**src/rtl/axi_seq_pkg.sv**
```systemverilog
// Shared types, bus constants and the byte-lane strobe helper for the AXI write beat sequencer.
package axi_seq_pkg;

   typedef enum logic [1:0] {
      FIXED = 2'b00,
      INCR  = 2'b01,
      WRAP  = 2'b10,
      RSVD  = 2'b11
   } burst_t;

   typedef enum logic {
      IDLE = 1'b0,
      RUN  = 1'b1
   } state_t;

   localparam int BUS_BYTES = 8;
   localparam int LANE_W    = 3;

   // Full-width beats always enable every lane; narrower beats are clipped at lane 7.
   function automatic logic [BUS_BYTES-1:0] strb_of(input logic [LANE_W-1:0] lane,
                                                    input logic [2:0]        size);
      logic [2*BUS_BYTES-1:0] mask;
      if (size >= 3'd3) begin
         return '1;
      end
      mask = ((16'd1 << (5'd1 << size)) - 16'd1) << lane;
      return mask[BUS_BYTES-1:0];
   endfunction

endpackage

```
**src/rtl/axi_beat_addr_next.sv**
```systemverilog
// Combinational next-beat address for FIXED / INCR / WRAP bursts.
// WRAP folding is only built when AXI_WRAP_BURST_EN is defined.
module axi_beat_addr_next
   import axi_seq_pkg::*;
#(
   parameter int ADDR_W = 12
) (
   input  logic [ADDR_W-1:0] addr,
   input  logic [1:0]        size,
   input  burst_t            burst,
   output logic [ADDR_W-1:0] next_addr
`ifdef AXI_WRAP_BURST_EN
   ,
   input  logic [ADDR_W-1:0] base,
   input  logic [ADDR_W-1:0] container
`endif
);

   logic [ADDR_W-1:0] bytes;
   logic [ADDR_W-1:0] inc_addr;

   assign bytes    = ADDR_W'(1) << size;
   assign inc_addr = (addr & ~(bytes - ADDR_W'(1))) + bytes;

   always_comb begin
      next_addr = inc_addr;
      if (burst == FIXED) begin
         next_addr = addr;
      end
`ifdef AXI_WRAP_BURST_EN
      else if (burst == WRAP && inc_addr == base + container) begin
         next_addr = base;
      end
`endif
   end

endmodule

```
**src/rtl/axi_wr_beat_sequencer.sv**
```systemverilog
// Per-beat AXI write burst sequencer: command decode, beat counter, FSM and registered beat outputs.
// Optional WRAP sequencing is enabled with AXI_WRAP_BURST_EN; otherwise WRAP runs as INCR with ERR.
module axi_wr_beat_sequencer
   import axi_seq_pkg::*;
#(
   parameter int ADDR_W = 12,
   parameter int LEN_W  = 8
) (
   input  logic              CLK,
   input  logic              RST,
   input  logic              CMD_VALID,
   output logic              CMD_READY,
   input  logic [ADDR_W-1:0] CMD_ADDR,
   input  logic [2:0]        CMD_SIZE,
   input  logic [LEN_W-1:0]  CMD_LEN,
   input  logic [1:0]        CMD_BURST,
   output logic              BEAT_VALID,
   input  logic              BEAT_READY,
   output logic [ADDR_W-1:0] BEAT_ADDR,
   output logic [7:0]        BEAT_STRB,
   output logic              BEAT_LAST,
   output logic              ERR
);

   localparam int SPAN_W = ADDR_W + LEN_W + 4;

   state_t             state_reg, state_next;
   logic [ADDR_W-1:0]  addr_reg;
   logic [7:0]         strb_reg;
   logic               last_reg;
   logic [LEN_W-1:0]   remaining_reg;
   logic [1:0]         size_reg;
   burst_t             burst_reg;
   logic               err_reg;

   logic               beat_hs;
   logic               cmd_accept;
   logic [1:0]         size_eff;
   burst_t             burst_eff;
   logic               err_next;
   logic [ADDR_W-1:0]  cmd_bytes;
   logic [ADDR_W-1:0]  cmd_aligned;
   logic [SPAN_W-1:0]  incr_end;
   logic [ADDR_W-1:0]  addr_next;

`ifdef AXI_WRAP_BURST_EN
   logic [ADDR_W-1:0]  base_reg, container_reg;
   logic [ADDR_W-1:0]  cmd_base, cmd_container;
   logic               wrap_ok;
`endif

   assign BEAT_VALID = (state_reg == RUN);
   assign BEAT_ADDR  = addr_reg;
   assign BEAT_STRB  = strb_reg;
   assign BEAT_LAST  = last_reg;
   assign ERR        = err_reg;

   assign beat_hs    = BEAT_VALID & BEAT_READY;
   assign CMD_READY  = (state_reg == IDLE) | (beat_hs & last_reg);
   assign cmd_accept = CMD_VALID & CMD_READY;

   // Command decode: clamp size, legalise the burst type and flag anything we had to change.
   always_comb begin
      size_eff    = (CMD_SIZE > 3'd3) ? 2'd3 : CMD_SIZE[1:0];
      err_next    = (CMD_SIZE > 3'd3);
      cmd_bytes   = ADDR_W'(1) << size_eff;
      cmd_aligned = CMD_ADDR & ~(cmd_bytes - ADDR_W'(1));
      incr_end    = SPAN_W'(cmd_aligned) + ((SPAN_W'(CMD_LEN) + SPAN_W'(1)) << size_eff);
`ifdef AXI_WRAP_BURST_EN
      cmd_container = ADDR_W'((SPAN_W'(CMD_LEN) + SPAN_W'(1)) << size_eff);
      cmd_base      = CMD_ADDR & ~(cmd_container - ADDR_W'(1));
      wrap_ok       = (CMD_LEN == LEN_W'(1) || CMD_LEN == LEN_W'(3) ||
                       CMD_LEN == LEN_W'(7) || CMD_LEN == LEN_W'(15)) &&
                      ((CMD_ADDR & (cmd_bytes - ADDR_W'(1))) == '0);
`endif
      burst_eff = INCR;
      case (CMD_BURST)
         2'b00: burst_eff = FIXED;
         2'b01: burst_eff = INCR;
         2'b10: begin
`ifdef AXI_WRAP_BURST_EN
            if (wrap_ok) begin
               burst_eff = WRAP;
            end else begin
               err_next = 1'b1;
            end
`else
            err_next = 1'b1;
`endif
         end
         default: err_next = 1'b1;
      endcase
      if (burst_eff == INCR && incr_end > (SPAN_W'(1) << ADDR_W)) begin
         err_next = 1'b1;
      end
   end

   axi_beat_addr_next #(
      .ADDR_W    (ADDR_W)
   ) u_addr_next (
      .addr      (addr_reg),
      .size      (size_reg),
      .burst     (burst_reg),
      .next_addr (addr_next)
`ifdef AXI_WRAP_BURST_EN
      ,
      .base      (base_reg),
      .container (container_reg)
`endif
   );

   always_ff @(posedge CLK) begin
      if (RST) begin
         state_reg <= IDLE;
      end else begin
         state_reg <= state_next;
      end
   end

   always_comb begin
      state_next = state_reg;
      case (state_reg)
         IDLE: if (cmd_accept) state_next = RUN;
         RUN:  if (beat_hs && last_reg && !cmd_accept) state_next = IDLE;
         default: state_next = IDLE;
      endcase
   end

   // A new command always wins: it can only be accepted while idle or on the LAST handshake.
   always_ff @(posedge CLK) begin
      if (RST) begin
         addr_reg      <= '0;
         strb_reg      <= '0;
         last_reg      <= 1'b0;
         remaining_reg <= '0;
         size_reg      <= '0;
         burst_reg     <= FIXED;
         err_reg       <= 1'b0;
`ifdef AXI_WRAP_BURST_EN
         base_reg      <= '0;
         container_reg <= '0;
`endif
      end else begin
         err_reg <= cmd_accept & err_next;
         if (cmd_accept) begin
            addr_reg      <= CMD_ADDR;
            strb_reg      <= strb_of(CMD_ADDR[LANE_W-1:0], {1'b0, size_eff});
            last_reg      <= (CMD_LEN == '0);
            remaining_reg <= CMD_LEN;
            size_reg      <= size_eff;
            burst_reg     <= burst_eff;
`ifdef AXI_WRAP_BURST_EN
            base_reg      <= cmd_base;
            container_reg <= cmd_container;
`endif
         end else if (beat_hs) begin
            addr_reg      <= addr_next;
            strb_reg      <= strb_of(addr_next[LANE_W-1:0], {1'b0, size_reg});
            last_reg      <= (remaining_reg == LEN_W'(1));
            remaining_reg <= remaining_reg - LEN_W'(1);
         end
      end
   end

endmodule

```
**config.mk**
```make
export PLATFORM = asap7
export DESIGN_NAME = axi_wr_beat_sequencer
export DESIGN_NICKNAME = d
export VERILOG_FILES = /design/src/rtl/axi_seq_pkg.sv /design/src/rtl/axi_beat_addr_next.sv /design/src/rtl/axi_wr_beat_sequencer.sv
export SDC_FILE = /design/constraint.sdc
export NUM_CORES = 1
export LEC_CHECK = 0
export BUFFER_PORTS_ARGS = -buffer_cell BUFx2_ASAP7_75t_R
export CAP_MARGIN = 40
export CORE_MARGIN = 1
export CORE_UTILIZATION = 45
export CORNER = TC
export DETAILED_ROUTE_END_ITERATION = 7
export PLACE_DENSITY = 0.74
export SKIP_CTS_REPAIR_TIMING = 1
export SLEW_MARGIN = 20
export SYNTH_ARGS = -nofsm -noshare
export SYNTH_HDL_FRONTEND = slang
export SYNTH_HIERARCHICAL = 1
export SYNTH_MINIMUM_KEEP_SIZE = 0
export SYNTH_SLANG_ARGS = --single-unit
```
**constraint.sdc**
```tcl
# times in ps, capacitances in fF
create_clock -name CLK -period 1017 [get_ports CLK]
set_clock_uncertainty 5 [all_clocks]
set_input_delay 203.4 -clock CLK [delete_from_list [all_inputs] [get_ports CLK]]
set_output_delay 203.4 -clock CLK [all_outputs]
set_load 2 [all_outputs]
```
==> impl_results.md, run 1 <==
* DR iter-0 viols at 119
* Worst Setup Start Kind: input port
* Die Y-Extent at 13.3 um
* Static leakage at 48.6 nW
* Top cells by area, synth: DFFHQNx1 17%, AO21x1 9.1%, OA211x2 6.4%
* Final HPWL DP at 978 um
* Synth warn at 33
* Setup Crit Path Kind: in -> reg
* Unrepaired setup endpoints after global routing: no
* Top FF cell, synth: DFFHQNx1
* First-pass GRT wire length at 2040 um
* Relative slew slack at between 30% and 40%
* #FFs+latches synth at 34
* Pre-Repair DR Iteration Count at 4
* Post-synth ARST share at 0%
* Max reg flops at 12
* Clk slew on worst S/H paths at around 21 ps
* Post-synthesis cell type count at 42
* Max capacitance violation total at 0
* M3 routed WL at 618 um
* Layout overhead on the synthesized area at 7.45%
* Die span in x at 13.3 um
* Most common cell after layout, fill and taps aside: AO21x1
* DR vias at 4810
* Pin count of the biggest net entering global routing at 32
* Total Routing Usage GR at 8.54%
* Final Core Density at 49.8%
* Dpl cells at 614
* Syn Area/Cell at about 0.11 sq um
* Worst hold path type: reg -> reg
* Top-level I/O count at 53
* Slack of the critical path at 428 ps
* Slew at the pin closest to its max-slew limit at 197 ps
* Nets at 568
* Routed length per instance at 2.01 um
* Number of routed nets with antenna violations at 0
* Peak VDD IR at 1.93 mV
* Crit end category: register
* Max-slew violations at 0
* Core area at roughly 120 sq um
* Cell Count, Final, Fillers Out at 622
* Place WS at about 370 ps
* Drt total wl at 1250 um
* Critical path arrival at 636 ps
* Setup_tns at 0 ps
* Sequential-to-total area share from yosys stat at between 10% and 20%
* CTS Buf Count at 5
* Grt total ovfl at 0
* Mapped Cells at 512
* Share of cells above drive strength 1 at 37.2%
* Post-route clock period utilization at about 58%
* Commonest non-fill, non-tap cells in the layout: 60 x AO21x1, 53 x BUFx2, 46 x INVx1
* I/O Buffers at 52
* Yosys top cell area share at roughly 17%
* Power per Cell Area at around 2500 nW/um^2
* Wire length on M4 at 125 um
* Status: completed
* Final hold violations at 0
* H-tree levels at 2
* N_diodes at 0
* Max Fclk at 1700 MHz
* Clock Sinks at 34
* RD Place Congestion at 0.574
* Worst Path Required at 1064 ps
* Vias in the first global route at 4283
* DR vias/cell at about 7.7
* Starting Density at 46.4%
* Area leader, netlist: DFFHQNx1
* CTS tree: done
* Wire length on M2 at 480 um
* Max FO, Critical Path at 17
* Die ar. at 178 sq um
* # setup viols final at 0
* Worst skew pair latency at 55 ps
* Clock Path Buffers at 2
* Remaining DRCs at 0
* Post-Syn Area at 57.9 sq um
* Row count at between 40 and 50
* Clock root buffer: BUFx4
* Tmin final at 589 ps
-- where the power goes --
part           internal, W  total (W)  switching (W)
combinational    0.0000392  0.0000802      0.0000409
sequential       0.0000453  0.0000489     0.00000357
clock            0.0000157  0.0000296      0.0000138
total             0.000100   0.000159      0.0000583
-- synth_stat cells, types with 13 or more instances --
cell / count
NOR2x1: 21
INVx1: 46
AND4x1: 18
NAND2x1: 28
OA21x2: 35
AO21x1: 60
AOI21x1: 16
OR3x1: 23
OA211x2: 32
XNOR2x2: 13
BUFx2: 30
AND3x1: 30
DFFHQNx1: 34
AND2x2: 19
-- final timing paths --
check | startpoint | endpoint | slack [ps] | cells after the start
worst max-delay path | CMD_SIZE[2] | ERR$_SDFF_PP0_ | 428 | 11
worst min-delay path | BEAT_ADDR[1]$_SDFFE_PP0P_ | BEAT_ADDR[1]$_SDFFE_PP0P_ | 53 | 1
worst max register to register | size_reg[0]$_SDFFE_PP0P_ | BEAT_STRB[6]$_SDFFE_PP0P_ | 557 | 13
worst min register to register | BEAT_ADDR[1]$_SDFFE_PP0P_ | BEAT_ADDR[1]$_SDFFE_PP0P_ | 53 | 1
-- worst max-delay path: stages --
cell,delay [ps]
BUFx2,39
NOR2x1,65
AND3x1,35
OR5x1,53
AND2x2,28
OA221x2,34
OA31x2,30
OA211x2,33
OR4x1,37
OR5x1,46
AO32x1,29
-- logic make-up after synthesis --
kind of cell               after synthesis  synth area share, %
AOI/OAI and AO/OA                      182                 35.5
other                                    1               0.0755
adders and majority gates                7                 1.59
xor gates and xnor gates                26                 7.25
buffers and inverters                   85                 9.21
DFF                                     34                 17.1
and+or+nand+nor                        177                 29.2
-- routing by layer --
layer | vias to the layer above | part of all wire, % | GRT usage, %
M7 | - | 0 | 0
M6 | 0 | 0 | 0
M5 | 0 | 2.3 | 1.90
M4 | 30 | 10 | 2.13
M3 | 264 | 49 | 17.2
M2 | 2616 | 38 | 20.2
M1 | 1900 | - | -
-- cell type report --
| type | count | area [sq um] |
|---|---|---|
| clock buffers | 8 | 0.904 |
| fillers | 683 | 62.7 |
| inverters | 46 | 2.01 |
| multi-input cells | 392 | 42.6 |
| flip-flops and latches | 34 | 9.91 |
| well taps | 82 | 2.39 |
| tie cells | 5 | 0.219 |
| repair buffers | 55 | 4.17 |
-- metrics by stage --
step / hold WS (ps) / total power (W) / cell area, sq um
after floorplan: 50.8 / 0.000120 / 58.1
after global placement: 53.2 / 0.000129 / 61.0
after detailed placement: 52.8 / 0.000130 / 61.3
after CTS: 53.7 / 0.000159 / 62.2
after global routing: 53.6 / 0.000164 / 62.2
final: 53.0 / 0.000159 / 62.2
Note: power is estimated with default switching activity, not from simulation.
==> run 2, diff against run 1 <==
--- a/config.mk
+++ b/config.mk
@@ -5,13 +5,14 @@
 export SDC_FILE = /design/constraint.sdc
 export NUM_CORES = 1
 export LEC_CHECK = 0
+export ABC_AREA = 1
 export BUFFER_PORTS_ARGS = -buffer_cell BUFx2_ASAP7_75t_R
 export CAP_MARGIN = 40
 export CORE_MARGIN = 1
 export CORE_UTILIZATION = 45
 export CORNER = TC
 export DETAILED_ROUTE_END_ITERATION = 7
-export PLACE_DENSITY = 0.74
+export PLACE_DENSITY = 0.76
 export SKIP_CTS_REPAIR_TIMING = 1
 export SLEW_MARGIN = 20
 export SYNTH_ARGS = -nofsm -noshare
==> constraint.sdc (replaced) <==
# times in ps, capacitances in fF
create_clock -name CLK -period 520 [get_ports CLK]
set_clock_uncertainty 5 [all_clocks]
set_input_delay 104 -clock CLK [delete_from_list [all_inputs] [get_ports CLK]]
set_output_delay 104 -clock CLK [all_outputs]
set_load 2 [all_outputs]
==> run 2 against run 1 <==
  * Critical path depth increased by 5
  * First-iteration DRC count down 39%
  * Register-to-register slack worse by 430 ps
  * Sequential cell count is the same
  * Wire length is 3.8% higher
  * Synthesized area up 8.8%
  * Critical endpoint unchanged
  * Highest routed layer unchanged
==> impl_results.md, run 2 <==
* First-pass GRT wire length at 2170 um (+6.1%)
* Synth warn at 33 (unchanged)
* Top-level I/O count at 53 (unchanged)
* M3 routed WL at 664 um (+7.4%)
* CP peak stage delay at 37 ps (-28 ps)
* Worst Path Required at 559 ps (-505 ps)
* Crit path launch: CMD_LEN[2]
* Crit path buffers/inverters at 2 (+1)
* CTS tree: done
* FF-to-FF setup slack at 130 ps (-427 ps)
* Tmin final at 432 ps
* Number of routed nets with antenna violations at 0 (unchanged)
* DR iter-0 viols at 73 (-39%)
* Top FF cell, synth: DFFHQNx1
* Drt total wl at 1300 um (+3.8%)
* Critical path arrival at 471 ps (-166 ps)
* # fillers at 752 (+10%)
* Die span in x at 13.8 um (+3.6%)
* Relative slew slack at 50.0% (+12 points)
* Routed length per instance at 1.84 um (-8.8%)
* Row count at 43 (+4.9%)
* Hold path depth at 1 (unchanged)
* Die ar. at 191 sq um (+7.4%)
* CTS Buf Count at 5 (unchanged)
* Most common cell in the netlist: INVx1
* Worst reg-to-reg path cell count at 12 (-1)
* Power Total at 0.000340 W (+110%)
* Reg-to-Reg End: BEAT_STRB[6]$_SDFFE_PP0P_
* Pre-Repair DR Iteration Count at 4 (unchanged)
* Worst skew pair latency at 57 ps (+2 ps)
* R2R Path Start: size_reg[0]$_SDFFE_PP0P_
* I/O Buffers at 52 (unchanged)
* Post-synthesis cell type count at 41 (-2.4%)
* Clock Sinks at 34 (unchanged)
* Crit path cell chain: BUFx2 > INVx1 > NOR2x2 > NAND2x2 > NOR2x2 > NAND2x1 > AOI21x1 > OAI21x1 > NAND2x1 > NOR2x1 > NAND2x1 > OAI21x1 > XOR2x2 > NAND3x1 > OAI21x1 > AOI21x1
* Syn_nets at 604
* H-tree levels at 2 (unchanged)
* Top cells by count, synth: 94 x INVx1, 59 x AOI21x1, 49 x OAI21x1
* Share of cells above drive strength 1 at 30.2% (-7.0 points)
* Commonest non-fill, non-tap cells in the layout: 94 x INVx1, 59 x AOI21x1, 52 x BUFx2
* Clock root buffer: BUFx4
* Vias in the first global route at 4632 (+8.1%)
* Worst setup path end: ERR$_SDFF_PP0_
* CP delay by family, top: simple AND/OR/NAND/NOR gates
* Starting Density at 46.1% (-0.27 points)
* Power per Cell Area at 4890 nW/um^2 (+92%)
* Total Routing Usage GR at 8.53% (-0.0099 points)
* Top cells by area, synth: DFFHQNx1 16%, AOI21x1 11%, OAI21x1 9.1%
* Mapped Cells at 575 (+12%)
* RD Place Congestion at 0.600 (+4.6%)
* Remaining DRCs at 0 (unchanged)
* Max reg flops at 12 (unchanged)
* Wire length on M4 at 99 um (-21%)
* DR vias at 4897 (+1.8%)
* Static leakage at 53.0 nW (+9.0%)
* Highest routed layer: M5
* Area leader, netlist: DFFHQNx1
* Setup Crit Path Kind: in -> reg
* Post-route clock period utilization at 83.0%
* Crit end category: register
* Worst hold path type: reg -> reg
* Peak VDD IR at 1.72 mV (-11%)
* Slew at the pin closest to its max-slew limit at 160 ps (-37.1 ps)
* Worst Setup Start Kind: input port
* HP Start: BEAT_STRB[0]$_SDFFE_PP0P_
* Layout overhead on the synthesized area at 10.4%
* Most common cell after layout, fill and taps aside: INVx1
* Max-slew violations at 0 (unchanged)
* Grt total ovfl at 0 (unchanged)
* N_diodes at 0 (unchanged)
* # setup viols final at 0 (unchanged)
* Worst path slowest cell: INVx1
* Post-Syn Area at 63.0 sq um (+8.8%)
* Die Y-Extent at 13.8 um (+3.6%)
* Max Fclk at 2320 MHz
* Cell depth of the worst setup path at 16 (+5)
* Sequential-to-total area share from yosys stat at 15.7% (-1.4 points)
* Max FO, Critical Path at 5 (-12)
* Nets at 650 (+14%)
* Core area at 137 sq um (+9.4%)
* Status: completed
* DR vias/cell at 6.92 (-11%)
* Yosys top cell area share at 15.7% (-1.4 points)
* #FFs+latches synth at 34 (unchanged)
* Post-synth ARST share at 0% (unchanged)
* Clock Path Buffers at 2 (unchanged)
* Unrepaired setup endpoints after global routing: no
* Setup_tns at 0 ps (unchanged)
* Max capacitance violation total at 0 (unchanged)
* Pin count of the biggest net entering global routing at 29 (-9.4%)
* Final HPWL DP at 1080 um (+10%)
* Syn Area/Cell at 0.110 sq um (-3.2%)
* Clk slew on worst S/H paths at 22 ps (about the same)
* Final hold violations at 0 (unchanged)
* Final Core Density at 50.9% (+1.1 points)
* Wire length on M2 at 491 um (+2.3%)
run 2: worst register-to-register path, stage by stage (launching register included):
cell	delay, ps
DFFHQNx1	66
INVx1	45
OAI21x1	27
OAI21x1	29
NAND2x1	19
OA21x2	26
INVx1	24
NAND2x1	13
AO21x1	26
AO21x1	22
OA211x2	36
OAI22x1	13
OA21x2	26
run 2: through the flow:
stage	cell area [sq um]	instances	hold slack, ps	setup WS [ps]
final	69.5	708	54.3	88.1
after global routing	69.5	708	56.8	76.0
after CTS	69.5	708	55.3	90.2
after detailed placement	68.3	700	54.9	24.0
after global placement	68.3	700	53.5	32.4
after floorplan	63.0	575	51.5	67.5
run 2: worst min-delay path by stage:
stage | end | slack (ps)
CTS | BEAT_STRB[0]$_SDFFE_PP0P_ | 55
detailed placement | BEAT_STRB[0]$_SDFFE_PP0P_ | 55
floorplan | BEAT_STRB[0]$_SDFFE_PP0P_ | 51
global placement | BEAT_STRB[2]$_SDFFE_PP0P_ | 54
finish | BEAT_STRB[0]$_SDFFE_PP0P_ | 54
global route | BEAT_STRB[2]$_SDFFE_PP0P_ | 57
run 2: metal layers:
layer  global-route usage, %  vias up
M7                         0        -
M6                         0        0
M5                      2.75        0
M4                      1.61       41
M3                      18.1      230
M2                      18.7     2644
M1                         -     1982
run 2: cells by family after synthesis:
group                     share of synthesized area, %
buffers and inverters                             10.2
other                                           0.0694
and+or+nand+nor                                   30.7
DFF                                               15.7
AOI/OAI and AO/OA                                 37.6
xor gates and xnor gates                          5.69
run 2: cell type report:
class / count / area (sq um) / area share [%]
Tie cell: 1 / 0.0437 / 0.0629
Sequential cell: 34 / 9.91 / 14.3
Inverter: 100 / 4.55 / 6.54
Clock buffer: 8 / 1.27 / 1.82
Timing Repair Buffer: 61 / 4.64 / 6.67
Multi-Input combinational cell: 418 / 46.6 / 67.0
Tap cell: 86 / 2.51 / 3.61
run 2: power by group:
part / internal, W / total (W) / switching [W]
Sequential: 0.0000888 / 0.0000936 / 0.00000482
Clock: 0.0000480 / 0.0000765 / 0.0000285
Combinational: 0.0000704 / 0.000170 / 0.0000993
==> run 3, diff against run 2 <==
--- a/config.mk
+++ b/config.mk
@@ -12,7 +12,7 @@
 export CORE_UTILIZATION = 45
 export CORNER = TC
 export DETAILED_ROUTE_END_ITERATION = 7
-export PLACE_DENSITY = 0.76
+export PLACE_DENSITY = 0.74
 export SKIP_CTS_REPAIR_TIMING = 1
 export SLEW_MARGIN = 20
 export SYNTH_ARGS = -nofsm -noshare
==> constraint.sdc (replaced) <==
# times in ps, capacitances in fF
create_clock -name CLK -period 440 [get_ports CLK]
set_clock_uncertainty 5 [all_clocks]
set_input_delay 88 -clock CLK [delete_from_list [all_inputs] [get_ports CLK]]
set_output_delay 88 -clock CLK [all_outputs]
set_load 2 [all_outputs]
==> run 3 against run 2 <==
  * Core utilization grew 3.7 points
  * Via count grew 3.6%
  * Sequential share of layout area shrank 0.97 points
  * Wire length grew 3.9%
  * Register-to-register slack lost 79 ps
  * Non-clock buffer count grew 59
  * Cell area grew 7.3%
  * Critical path type unchanged
  * Critical endpoint unchanged
==> impl_results.md, run 3 (synthesized netlist as in run 2, its figures left out) <==
* Clock Sinks at 34 (unchanged)
* Tmin final at 395 ps
* Flop pwr share at 27.7% (+0.2 points)
* Hold_ws at 48.7 ps (-5.62 ps)
* Max Fclk at ~2500 MHz
* Post-route clock period utilization at 89.8%
* Total Routing Usage GR at 8.86% (+0.33 points)
* N_diodes at 0 (unchanged)
* Worst Path Required at 479 ps (-80 ps)
* Clk slew on worst S/H paths at 22 ps (about the same)
* Wire length on M2 at 490 um (-0.20%)
* Crit path cell chain: BUFx2 > NAND2x2 > NOR2x2 > AOI21x1 > OAI21x1 > NAND2x2 > AOI21x1 > XOR2x2 > NOR2x1 > NAND2x1 > OAI21x1 > XOR2x2 > NAND3x1 > OAI21x1 > AOI21x1
* Power per Cell Area at 5350 nW/um^2 (+9.4%)
* Power Total at 0.000399 W (+17%)
* Worst reg-to-reg path cell count at 12 (unchanged)
* M3 routed WL at 714 um (+7.5%)
* HP Start: CMD_BURST[1]
* Die Y-Extent at 13.8 um (unchanged)
* Critical path arrival at 434 ps (-37 ps)
* Grt total ovfl at 0 (unchanged)
* Peak VDD IR at 1.63 mV (-5.6%)
* Unrepaired setup endpoints after global routing: no
* Setup_tns at 0 ps (unchanged)
* Commonest non-fill, non-tap cells in the layout: 94 x INVx1, 62 x BUFx3, 59 x AOI21x1
* Die span in x at 13.8 um (unchanged)
* Internal power at 0.000238 W (+15%)
* CTS tree: done
* Final Core Density at 54.6% (+3.7 points)
* Cell depth of the worst setup path at 15 (-1)
* Clock power frac at 17.4% (-5.1 points)
* Status: completed
* Hold path depth at 3 (+2)
* I/O Buffers at 52 (unchanged)
* Crit end category: register
* Final HPWL DP at 1150 um (+6.2%)
* DP Area at 73.7 sq um (+8.0%)
* Worst skew pair latency at 57 ps (about the same)
* Routed length per instance at 1.76 um (-4.1%)
* Switching Share at 40.2% (+1.2 points)
* Layout overhead on the synthesized area at 18.5%
* RD Place Congestion at 0.551 (-8.2%)
* Final Instance Area at 74.6 sq um (+7.3%)
* Wire length on M4 at 108 um (+9.1%)
* Worst hold path type: in -> reg
* CP delay by family, top: simple AND/OR/NAND/NOR gates
* Clock root buffer: BUFx4
* # setup viols final at 0 (unchanged)
* Relative slew slack at 50.7% (+0.74 points)
* Crit path buffers/inverters at 1 (-1)
* First-pass GRT wire length at 2240 um (+3.4%)
* Final hold violations at 0 (unchanged)
* Share of cells above drive strength 1 at 36.3% (+6.0 points)
* Remaining DRCs at 0 (unchanged)
* Die ar. at 191 sq um (unchanged)
* Worst path slowest cell: XOR2x2
* Starting Density at 46.1% (unchanged)
* Slew at the pin closest to its max-slew limit at 158 ps (-2.35 ps)
* Core area at 137 sq um (unchanged)
* Pin count of the biggest net entering global routing at 27 (-6.9%)
* Drt total wl at 1350 um (+3.9%)
* DR iter-0 viols at 84 (+15%)
* Top-level I/O count at 53 (unchanged)
* DR vias/cell at 6.62 (-4.4%)
* CTS Buf Count at 5 (unchanged)
* R2R Path Start: size_reg[1]$_SDFFE_PP0P_
* H-tree levels at 2 (unchanged)
* Static leakage at 60.4 nW (+14%)
* Worst Setup Start Kind: input port
* Most common cell after layout, fill and taps aside: INVx1
* Pre-Repair DR Iteration Count at 4 (unchanged)
* P_sw at 0.000160 W (+21%)
* Max reg flops at 12 (unchanged)
* Nets at 709 (+9.1%)
* Number of routed nets with antenna violations at 0 (unchanged)
* Reg-to-Reg End: BEAT_STRB[6]$_SDFFE_PP0P_
* Max FO, Critical Path at 5 (unchanged)
* CP peak stage delay at 44 ps (+7 ps)
* Max-slew violations at 0 (unchanged)
* Row count at 43 (unchanged)
* Clock Path Buffers at 2 (unchanged)
* Max capacitance violation total at 0 (unchanged)
* DR vias at 5074 (+3.6%)
* Setup Crit Path Kind: in -> reg
* Combinational group share of total power at 54.8% (+4.8 points)
* Highest routed layer: M5
* WHS Endpoint: ERR$_SDFF_PP0_
* FF-to-FF setup slack at 51 ps (-79 ps)
* Vias in the first global route at 4963 (+7.1%)
==> run 3: changes by cell type in the layout (fill, tap and decap cells not counted), sizes merged <==
cell	change
BUF	+59
==> run 3: per-layer routing <==
layer,vias up,global-route usage [%]
M4,36,1.46
M6,0,0
M7,-,0
M1,2100,-
M2,2701,19.3
M5,0,2.32
M3,237,19.5
==> run 3: stage by stage <==
stage          cells  worst slack [ps]
2_1_floorplan    575              3.45
3_3_place_gp     759             -16.0
3_5_place_dp     759             -20.5
4_1_cts          767              44.8
5_1_grt          767              30.0
6_report         767              44.8
==> run 3: power groups by stage <==
stage,logic (W),registers [W],clock network [W]
floorplan,0.000173,0.000114,0
global placement,0.000216,0.000114,0
detailed placement,0.000219,0.000114,0
CTS,0.000219,0.000111,0.0000695
global route,0.000229,0.000111,0.0000728
finish,0.000219,0.000111,0.0000696
==> run 3: worst max path at each step <==
stage | startpoint | to | slack (ps)
4_1_cts | CMD_LEN[1] | ERR$_SDFF_PP0_ | 45
3_5_place_dp | CMD_LEN[1] | ERR$_SDFF_PP0_ | -21
5_1_grt | CMD_LEN[0] | ERR$_SDFF_PP0_ | 30
6_report | CMD_LEN[1] | ERR$_SDFF_PP0_ | 45
2_1_floorplan | CMD_LEN[0] | ERR$_SDFF_PP0_ | 3
3_3_place_gp | CMD_LEN[0] | ERR$_SDFF_PP0_ | -16
==> run 3: cell type report <==
class | instances | area [sq um]
Inverter | 100 | 4.55
Sequential cell | 34 | 9.91
Multi-Input combinational cell | 418 | 46.6
Tap cell | 86 | 2.51
Clock buffer | 8 | 0.904
Timing Repair Buffer | 120 | 10.1
Fill cell | 747 | 62.1
Tie cell | 1 | 0.0437
==> run 3: worst min-delay path, delay by kind of cell <==
| family | cells | cell delay (ps) |
|---|---|---|
| buf+inv | 1 | 17 |
| simple gates | 1 | 10 |
| compound gates | 1 | 10 |
